File: src/rtl/mmac_pkg.sv
`default_nettype none
// ============================================================================
// mmac_pkg -- shared defaults, FSM state type and saturation helper for mmac
// Rev 1.0
// ============================================================================
package mmac_pkg;

  localparam int MMAC_N     = 4;
  localparam int MMAC_W     = 8;
  localparam int MMAC_ACC_W = 18;

  // Widest accumulator the saturation helper can handle (ACC_W + 1 must fit).
  localparam int SAT_MAX_W  = 64;

  typedef enum logic [1:0] {
    IDLE   = 2'd0,
    LOAD_B = 2'd1,
    MAC_A  = 2'd2,
    DRAIN  = 2'd3
  } mmac_state_e;

  typedef struct packed {
    logic [SAT_MAX_W-1:0] val;
    logic                 ovf;
  } sat_res_t;

  // value holds an (acc_w+1)-bit sum, zero-extended. Clamps it to the acc_w
  // range of the active mode; the sum never exceeds acc_w+1 bits.
  function automatic sat_res_t acc_sat(input logic [SAT_MAX_W-1:0] value,
                                       input logic                 signed_mode,
                                       input int unsigned          acc_w);
    logic [SAT_MAX_W-1:0] one;
    logic [SAT_MAX_W-1:0] mask;
    logic [SAT_MAX_W-1:0] smin;
    logic                 msb;
    logic                 nxt;
    sat_res_t             res;
    one   = {{(SAT_MAX_W-1){1'b0}}, 1'b1};
    mask  = (one << acc_w) - one;
    smin  = one << (acc_w - 1);
    msb   = |(value & (one << acc_w));
    nxt   = |(value & smin);
    res.val = value & mask;
    res.ovf = 1'b0;
    if (signed_mode) begin
      if (msb != nxt) begin
        res.ovf = 1'b1;
        res.val = msb ? smin : (smin - one);
      end
    end else if (msb) begin
      res.ovf = 1'b1;
      res.val = mask;
    end
    return res;
  endfunction

endpackage
`default_nettype wire

File: src/rtl/mmac_dot.sv
`default_nettype none
// ============================================================================
// mmac_dot -- combinational N-element dot product, signed/unsigned selectable
// Rev 1.0
// ============================================================================
module mmac_dot
  import mmac_pkg::*;
#(
  parameter int N = MMAC_N,
  parameter int W = MMAC_W
) (
  input  logic [N*W-1:0]            a_row,
  input  logic [N*W-1:0]            b_col,
  input  logic                      signed_mode,
  output logic [2*W+$clog2(N)-1:0]  dot
);

  localparam int SUM_W = 2*W + $clog2(N);
  localparam int PW    = 2*W + 2;
  localparam int XW    = PW + $clog2(N);

  logic signed [PW-1:0] prod [N];
  logic signed [XW-1:0] acc;
  logic                 unused_acc_hi;

  // One extra operand bit lets a single signed multiplier serve both modes.
  for (genvar k = 0; k < N; k++) begin : g_mul
    logic signed [W:0] a_x;
    logic signed [W:0] b_x;
    assign a_x     = {signed_mode & a_row[k*W+W-1], a_row[k*W +: W]};
    assign b_x     = {signed_mode & b_col[k*W+W-1], b_col[k*W +: W]};
    assign prod[k] = a_x * b_x;
  end

  always_comb begin
    acc = '0;
    for (int k = 0; k < N; k++) begin
      acc = acc + {{(XW-PW){prod[k][PW-1]}}, prod[k]};
    end
  end

  assign dot           = acc[SUM_W-1:0];
  assign unused_acc_hi = ^acc[XW-1:SUM_W];

endmodule
`default_nettype wire

File: src/rtl/mmac_tile_acc.sv
`default_nettype none
// ============================================================================
// mmac_tile_acc -- N x N tile computing C += A*B over valid/ready row streams
// Rev 1.0
// ============================================================================
module mmac_tile_acc
  import mmac_pkg::*;
#(
  parameter int N     = MMAC_N,
  parameter int W     = MMAC_W,
  parameter int ACC_W = MMAC_ACC_W
) (
  input  logic               clk,
  input  logic               rst,
  input  logic               start_valid,
  output logic               start_ready,
  input  logic               start_clr,
  input  logic               start_emit,
  input  logic               start_signed,
  input  logic               in_valid,
  output logic               in_ready,
  input  logic [N*W-1:0]     in_data,
  output logic               out_valid,
  input  logic               out_ready,
  output logic [N*ACC_W-1:0] out_data,
  output logic               out_last,
  output logic               ovf,
  output logic               busy
);

  localparam int            RW       = $clog2(N);
  localparam int            SUM_W    = 2*W + $clog2(N);
  localparam logic [RW-1:0] LAST_ROW = RW'(N-1);

  mmac_state_e   state_q, state_d;
  logic [RW-1:0] row_cnt_q, row_cnt_d;
  logic          emit_q, emit_d;
  logic          signed_q, signed_d;
  logic          ovf_q, ovf_d;
  logic [W-1:0]     b_q [N][N];
  logic [W-1:0]     b_d [N][N];
  logic [ACC_W-1:0] c_q [N][N];
  logic [ACC_W-1:0] c_d [N][N];

  logic [N*W-1:0]   b_col   [N];
  logic [ACC_W-1:0] sat_val [N];
  logic [N-1:0]     sat_ovf;
  logic [N-1:0]     unused_sat_hi;
  logic             row_last;

  assign row_last    = (row_cnt_q == LAST_ROW);
  assign start_ready = (state_q == IDLE);
  assign busy        = (state_q != IDLE);
  assign in_ready    = (state_q == LOAD_B) || (state_q == MAC_A);
  assign out_valid   = (state_q == DRAIN);
  assign out_last    = (state_q == DRAIN) && row_last;
  assign ovf         = ovf_q;

  always_comb begin
    out_data = '0;
    if (state_q == DRAIN) begin
      for (int j = 0; j < N; j++) begin
        out_data[j*ACC_W +: ACC_W] = c_q[row_cnt_q][j];
      end
    end
  end

  // B is stored row-major as loaded; each dot unit needs one column of it.
  always_comb begin
    b_col = '{default: '0};
    for (int j = 0; j < N; j++) begin
      for (int k = 0; k < N; k++) begin
        b_col[j][k*W +: W] = b_q[k][j];
      end
    end
  end

  for (genvar j = 0; j < N; j++) begin : g_col
    logic [SUM_W-1:0] dot;
    logic [ACC_W-1:0] c_old;
    logic [ACC_W:0]   sum;
    sat_res_t         res;

    mmac_dot #(
      .N (N),
      .W (W)
    ) u_dot (
      .a_row       (in_data),
      .b_col       (b_col[j]),
      .signed_mode (signed_q),
      .dot         (dot)
    );

    assign c_old = c_q[row_cnt_q][j];
    assign sum   = {signed_q & c_old[ACC_W-1], c_old}
                 + {{(ACC_W+1-SUM_W){signed_q & dot[SUM_W-1]}}, dot};
    assign res   = acc_sat({{(SAT_MAX_W-ACC_W-1){1'b0}}, sum}, signed_q, ACC_W);

    assign sat_val[j]       = res.val[ACC_W-1:0];
    assign sat_ovf[j]       = res.ovf;
    assign unused_sat_hi[j] = ^res.val[SAT_MAX_W-1:ACC_W];
  end

  always_comb begin
    state_d   = state_q;
    row_cnt_d = row_cnt_q;
    emit_d    = emit_q;
    signed_d  = signed_q;
    ovf_d     = ovf_q;
    b_d       = b_q;
    c_d       = c_q;

    case (state_q)
      IDLE: begin
        if (start_valid) begin
          emit_d    = start_emit;
          signed_d  = start_signed;
          row_cnt_d = '0;
          state_d   = LOAD_B;
          if (start_clr) begin
            c_d   = '{default: '0};
            ovf_d = 1'b0;
          end
        end
      end

      LOAD_B: begin
        if (in_valid) begin
          for (int j = 0; j < N; j++) begin
            b_d[row_cnt_q][j] = in_data[j*W +: W];
          end
          if (row_last) begin
            row_cnt_d = '0;
            state_d   = MAC_A;
          end else begin
            row_cnt_d = row_cnt_q + 1'b1;
          end
        end
      end

      MAC_A: begin
        if (in_valid) begin
          for (int j = 0; j < N; j++) begin
            c_d[row_cnt_q][j] = sat_val[j];
          end
          ovf_d = ovf_q | (|sat_ovf);
          if (row_last) begin
            row_cnt_d = '0;
            state_d   = emit_q ? DRAIN : IDLE;
          end else begin
            row_cnt_d = row_cnt_q + 1'b1;
          end
        end
      end

      DRAIN: begin
        if (out_ready) begin
          if (row_last) begin
            row_cnt_d = '0;
            state_d   = IDLE;
          end else begin
            row_cnt_d = row_cnt_q + 1'b1;
          end
        end
      end

      default: state_d = IDLE;
    endcase
  end

  always_ff @(posedge clk or posedge rst) begin
    if (rst) begin
      state_q   <= IDLE;
      row_cnt_q <= '0;
      emit_q    <= 1'b0;
      signed_q  <= 1'b0;
      ovf_q     <= 1'b0;
      b_q       <= '{default: '0};
      c_q       <= '{default: '0};
    end else begin
      state_q   <= state_d;
      row_cnt_q <= row_cnt_d;
      emit_q    <= emit_d;
      signed_q  <= signed_d;
      ovf_q     <= ovf_d;
      b_q       <= b_d;
      c_q       <= c_d;
    end
  end

endmodule
`default_nettype wire

File: config.mk
export PLATFORM = asap7
export DESIGN_NAME = mmac_tile_acc
export DESIGN_NICKNAME = d
export VERILOG_FILES = /design/src/rtl/mmac_pkg.sv /design/src/rtl/mmac_dot.sv /design/src/rtl/mmac_tile_acc.sv
export SDC_FILE = /design/constraint.sdc
export NUM_CORES = 2
export LEC_CHECK = 0
export BUFFER_PORTS_ARGS = -buffer_cell BUFx4_ASAP7_75t_R
export CAP_MARGIN = 40
export CORE_ASPECT_RATIO = 0.6
export CORE_UTILIZATION = 58
export CORNER = WC
export CTS_CLUSTER_DIAMETER = 40
export CTS_CLUSTER_SIZE = 10
export DETAILED_ROUTE_END_ITERATION = 16
export PLACE_DENSITY = 0.74
export SLEW_MARGIN = 25
export SYNTH_ARGS = -nofsm -noshare
export SYNTH_HDL_FRONTEND = slang
export SYNTH_SLANG_ARGS = --single-unit
File: constraint.sdc
# times in ps, capacitances in fF
create_clock -name clk -period 2960 [get_ports clk]
set_input_delay 444 -clock clk [delete_from_list [all_inputs] [get_ports clk]]
set_output_delay 444 -clock clk [all_outputs]
set_load 3 [all_outputs]
After elaboration in Yosys (flattened, before gate mapping)
Cells that the tools add are included.
{ "word_totals": {"input_bits": 40, "register_bits": 423, "elab_cells": 198, "out_inout_bits": 78} }
{ "op_classes": {"n_lt_le_gt_ge": 2, "n_addsub": 17, "muxes": 66, "n_mul": 16, "n_eq_ne": 17, "bitwise_logic": 30, "n_reduce_logical": 13} }
{ "ops": {"columns": ["cell", "n"], "rows": [
  ["288-bit bitwise mux", 4],
  ["288-bit two-way mux", 3],
  ["72-bit demux with 2-bit select", 4],
  ["288-bit case mux with 2 select lines", 1],
  ["128-bit bitwise mux", 4],
  ["9-bit by 9-bit multiplier with 18-bit output", 16],
  ["72-bit two-way mux", 4],
  ["32-bit demux with 2-bit select", 4],
  ["19-bit two-way mux", 12],
  ["18-bit adder", 12],
  ["72-bit binary-select mux with 2-bit select", 1],
  ["18-bit two-way mux", 5],
  ["19-bit adder", 4],
  ["54-bit two-way mux", 1],
  ["36-bit two-way mux", 1],
  ["32-bit two-way mux", 1],
  ["1-bit bitwise AND", 28],
  ["2-bit two-way mux", 12],
  ["24-bit two-way mux", 1],
  ["16-bit two-way mux", 1],
  ["2-bit inequality test (second input constant)", 5],
  ["8-bit two-way mux", 1],
  ["2-bit by 1-bit inequality test with 1-bit output (second input constant)", 4],
  ["2-bit case mux with 4 select lines", 1],
  ["21 further kinds", 31]
]} }

Longest topological paths before layout
{ "logic_depth": {"ltp_word": 16, "depth_mapped": 41, "depth_no_buf": 37} }

Modules after synthesis
Synthesis repeated with hierarchy kept, for this count alone.
{ "hier_totals": {"cells_unflattened": 9295, "hier_area_um2": 1089.228} }
{ "modules_own_cells": {"columns": ["mod", "n_inst", "seq_area_each_um2", "area_each_um2", "cells_each"], "rows": [
  ["mmac_tile_acc", 1, 160.351, 379.999, 2600],
  ["mmac_dot at g_col[2].u_dot ...", 2, 0.000, 177.628, 1678],
  ["mmac_dot at g_col[1].u_dot", 1, 0.000, 177.497, 1675],
  ["mmac_dot at g_col[0].u_dot", 1, 0.000, 176.476, 1664]
]} }

Worst setup path after synthesis
Ideal clock, no wire load.
{ "synth_path": {"path_kind": "input to register", "from": "input port in_data[26]", "to": "register c_q[3] in the netlist's numbering", "cell_stages": 36, "arrival_ps": 2428.2, "slack_ps": 495.6, "n_path_buf": 7, "cell_sequence": "BUFx2 -> BUFx2 -> BUFx2 -> BUFx2 -> BUFx2 -> AND2x2 -> FAx1 -> FAx1 -> FAx1 -> OR3x1 -> AND2x2 -> FAx1 -> INVx1 -> FAx1 -> XOR2x2 -> FAx1 -> INVx1 -> FAx1 -> BUFx8 -> INVx1 -> FAx1 -> FAx1 -> FAx1 -> AO32x1 -> AO31x2 -> OA221x2 -> AOI211x1 -> OA211x2 -> OR3x1 -> AOI21x1 -> MAJx2 -> XOR2x2 -> NAND2x1 -> BUFx6f -> AND2x2 -> AO221x1"} }
{ "synth_between": {"elab_chain_cells": 13, "elab_cells_between_ends": 42, "cone_classes": "add/sub: 8; mul: 4; eq/ne: 4; mux: 22; bitwise: 4"} }
{ "synth_rtl": {"columns": ["element", "line_no", "text"], "rows": [
  ["from (decl)", "mmac_tile_acc.sv:22", "input logic [N*W-1:0] in_data,"],
  ["9-bit by 9-bit multiplier with 18-bit output", "mmac_dot.sv:32", "assign prod[k] = a_x * b_x;"],
  ["18-bit adder", "mmac_dot.sv:38", "acc = acc + {{(XW-PW){prod[k][PW-1]}}, prod[k]};"],
  ["1-bit bitwise AND", "mmac_tile_acc.sv:96", "+ {{(ACC_W+1-SUM_W){signed_q & dot[SUM_W-1]}}, dot};"],
  ["19-bit adder", "mmac_tile_acc.sv:96", null],
  ["18-bit two-way mux / 1-bit inequality test (equally long branches)", "mmac_pkg.sv:48, mmac_pkg.sv:46", null],
  ["19-bit two-way mux", "mmac_pkg.sv:46", "if (msb != nxt) begin"],
  ["19-bit two-way mux", "mmac_pkg.sv:45", "if (signed_mode) begin"],
  ["288-bit bitwise mux (3 in series)", "mmac_tile_acc.sv:144", "c_d[row_cnt_q][j] = sat_val[j];"],
  ["288-bit bitwise mux *", "mmac_tile_acc.sv:144", null],
  ["288-bit two-way mux *", "mmac_tile_acc.sv:142", "if (in_valid) begin"],
  ["288-bit case mux with 2 select lines *", "mmac_tile_acc.sv:113", "case (state_q)"],
  ["to (signal assigned)", "mmac_tile_acc.sv:179", "c_q <= '{default: '0};"],
  ["to (signal assigned)", "mmac_tile_acc.sv:187", "c_q <= c_d;"],
  ["to (decl)", "mmac_tile_acc.sv:42", "logic [ACC_W-1:0] c_q [N][N];"]
]} }
Mark *: on every way between the ends. The rest lies on a longest branch, timed or not. The select of a mux whose other input is x is not followed.
A chain may end at the register's enable or synchronous reset.

Final worst setup path
{ "layout_path": {"from": "input port in_data[23]", "to": "register c_q[258] in the netlist's numbering"} }
{ "layout_between": {"elab_chain_cells": 15, "elab_cells_between_ends": 47, "cone_classes": "add/sub: 12; mul: 4; eq/ne: 4; mux: 22; bitwise: 5"} }
{ "layout_rtl": {"columns": ["element", "line_no", "text"], "rows": [
  ["1-bit bitwise AND", "mmac_dot.sv:30", "assign a_x = {signed_mode & a_row[k*W+W-1], a_row[k*W +: W]};"],
  ["9-bit by 9-bit multiplier with 18-bit output", "mmac_dot.sv:32", null],
  ["18-bit adder (2 in series)", "mmac_dot.sv:38", null],
  ["1-bit bitwise AND", "mmac_tile_acc.sv:96", null],
  ["19-bit adder", "mmac_tile_acc.sv:96", null],
  ["18-bit two-way mux / 1-bit inequality test (equally long branches)", "mmac_pkg.sv:48, mmac_pkg.sv:46", null],
  ["19-bit two-way mux", "mmac_pkg.sv:46", null],
  ["19-bit two-way mux", "mmac_pkg.sv:45", null],
  ["288-bit bitwise mux (3 in series)", "mmac_tile_acc.sv:144", null],
  ["288-bit bitwise mux *", "mmac_tile_acc.sv:144", null],
  ["288-bit two-way mux *", "mmac_tile_acc.sv:142", null],
  ["288-bit case mux with 2 select lines *", "mmac_tile_acc.sv:113", null]
]} }
Marked as above.

==> impl_metrics.toml <==
[critical_path]
cpPeakStageDelay_ps = 167
cp_data_arrival_time_ps = 2583
path_max_fanout = 31
start_kind = "input pin"
critPathKind = "in2reg"
crit_required_ps = 3047
cpMaxStageDelayCell = "FAx1"
r2r_cells = 31
critPathCaptureType = "flip-flop"

[synthesis]
synth-seq-cells = 423
synth_compound_area_share_pct = 16.3
syn_area_sq_mm = 0.00106
synth-warning-count = 1
synth_fa_ha_area_share_pct = 24.0
synth-simple-area-share_pct = 18.6
seq_area_frac_synth_pct = 15.1
syn-instance-count = 9053
ys.flop_type = "DFFASRHQNx1"
synth_comb_area_leader = "adder cells"
async_flop_share_pct = 100
yosysUniqueCellTypes = 53
avgSynthCellArea_sq_um = 0.117
synthXorXnorAreaFrac_pct = 12.8

[clock_tree]
cts_setup_buffers = 0
cts_sinks = 423
root_buffer = "BUFx16f"
clk_latency_ps = 134
clock_path_buffers = 3
post_cts_resized = 0
cts_max_level = 2
cts_tree = "done"
clk_pin_slew_ps = 18
holdBufCountCts = 0
cts_made_buffers = 48

[run_status]
status = "finished, final reports clean"

[detailed_routing]
first_pass_iters = 7
drt_wl_total_um = 30200
ant_nets = 0
drt-initial-drc-count = 2448
drcViolationCount = 0
via_per_inst = 8.25
dr_total_vias = 79800
wl_per_cell_um = 3.12

[min_path]
hold_depth = 1
hold_path.class = "reg2reg"

[place]
io_buffers = 117
gp_congestion = 0.671
dp_hpwl_um = 23900

[timing]
slew_viol_final = 0
max_freq_ghz = 0.401
period_needed_ps = 2495
rsz0062_at_grt = "false"
holdWs_ps = 81.9
hold_viol = 0
period_share_pct = 84.3
tightest_slew_ps = 241
skew_ps = 16.0
fin_setup_tns_ps = 0
setup_viol = 0
slew_headroom_pct = 24.5

[global_routing]
grt_pass1_wl_um = 44000
gr-total-overflow = 0
grt_pass1_vias = 71900
grt_max_degree = 81
grtUsageTotal_pct = 17.9

[finish]
num-nets-final = 10500
nFillCells = 9294
area_delta_synth_final_pct = 3.67
multi_input_area_sq_um = 762
diodes = 0
register_area_sq_um = 160
drive_above_1_share_pct = 34.9

[floorplanning]
pin_count = 118
die_area_sq_mm = 0.00201
start_util_pct = 58.4
core-area_sq_mm = 0.00182
die_h_um = 35.2
rows = 122
fp.dieW_um = 57.3

[job]
max_cap_violations = 0
-- path summary, 6_finish.rpt --
path | startpoint | to | slack, ps
max in group asynchronous | rst | b_col[1]$_DFFE_PP0P_ | 2184
hold / removal | c_q[198]$_DFFE_PP0P_ | c_q[198]$_DFFE_PP0P_ | 82
hold reg to reg | c_q[198]$_DFFE_PP0P_ | c_q[198]$_DFFE_PP0P_ | 82
setup / recovery | in_data[23] | c_q[258]$_DFFE_PP0P_ | 465
min in group asynchronous | rst | c_q[132]$_DFFE_PP0P_ | 362
setup reg to reg | signed_q$_DFFE_PP0P_ | c_q[29]$_DFFE_PP0P_ | 557
-- cells in the mapped netlist, drive strengths merged (5+ instances only) --
cell type / number / share of area [%]
BUF: 523 / 3.9
NAND3: 10 / 0.15
OAI21: 77 / 0.85
AO211: 15 / 0.33
AND5: 11 / 0.12
AOI21: 47 / 0.52
NOR2: 330 / 2.7
AO221: 210 / 3.0
XNOR2: 642 / 9.7
OA222: 6 / 0.099
OAI22: 119 / 1.6
MAJ: 221 / 2.7
OR3: 184 / 1.5
OA211: 238 / 2.6
AO22: 16 / 0.20
INV: 2242 / 9.2
XOR2: 206 / 3.1
NAND2: 296 / 2.4
AOI22: 24 / 0.33
AOI221: 5 / 0.096
OA22: 19 / 0.26
OR2: 229 / 1.9
AOI211: 16 / 0.26
DFFASRHQN: 423 / 15
FA: 1108 / 21
OA31: 9 / 0.19
AND4: 17 / 0.16
AO21: 352 / 2.9
AND3: 157 / 1.3
AND2: 961 / 8.0
OR4: 23 / 0.22
AO32: 30 / 0.33
OA21: 272 / 2.6
-- kinds of logic (layout without fill, tap and decap cells) --
family	Yosys count	after routing
adders and majority gates	1329	1329
AOI/OAI and AO/OA	1461	1461
other	1	423
buffers and inverters	2765	2601
and+or+nand+nor	2226	2226
DFF	423	423
xor gates and xnor gates	848	848
-- layer usage --
metal	global-route usage [%]	vias to the layer above	wire length, um
M2	40.9	44500	8350
M6	0.390	4	122
M3	31.8	9004	13000
M5	2.67	85	777
M7	0.0221	-	5
M4	13.3	888	7900
M1	-	25400	-
-- stage by stage --
stage	setup WS, ps	instances	instance area [sq um]	util (%)
after global placement	349	9563	1070	59.0
after CTS	463	9647	1100	60.4
final	465	9679	1100	60.6
after global routing	386	9679	1100	60.6
after detailed placement	333	9595	1080	59.2
after floorplan	442	9475	1080	-
-- cells in the final DEF, fill, tap and decap left out, drive strengths merged, types with 157 or more instances in the layout --
cell type,Yosys,layout
INV,2242,2244
FA,1108,1108
AND2,961,961
XNOR2,642,642
DFFASRHQN,423,423
TIEHI,1,423
BUF,523,355
AO21,352,352
NOR2,330,330
NAND2,296,296
OA21,272,272
OA211,238,238
OR2,229,229
MAJ,221,221
AO221,210,210
XOR2,206,206
OR3,184,184
AND3,157,157
-- critical path: cells and delay by family --
family,cells,cell delay [ps]
adders and majority gates,8,744
xor gates and xnor gates,3,166
and+or+nand+nor,5,318
AOI/OAI and AO/OA,7,376
buffers and inverters,9,510
-- state kept, by name (all words and copies together) (netlist names) --
register / flops
row_cnt_q: 2
ovf: 1
signed_q: 1
emit_q: 1
b_col: 128
state_q: 2
c_q: 288
-- cell type report --
class | instances | share of cell area, %
clock buffer | 48 | 1.85
clock inverter | 4 | 0.124
inverter | 2242 | 8.92
multi-input combinational | 5864 | 69.2
sequential | 423 | 14.6
tap | 368 | 0.974
tie | 423 | 1.68
timing repair buffer | 307 | 2.66
Power is left out: the tool's default activity adds up to more than one toggle a clock period on the data nets, which glitch-free logic cannot reach.
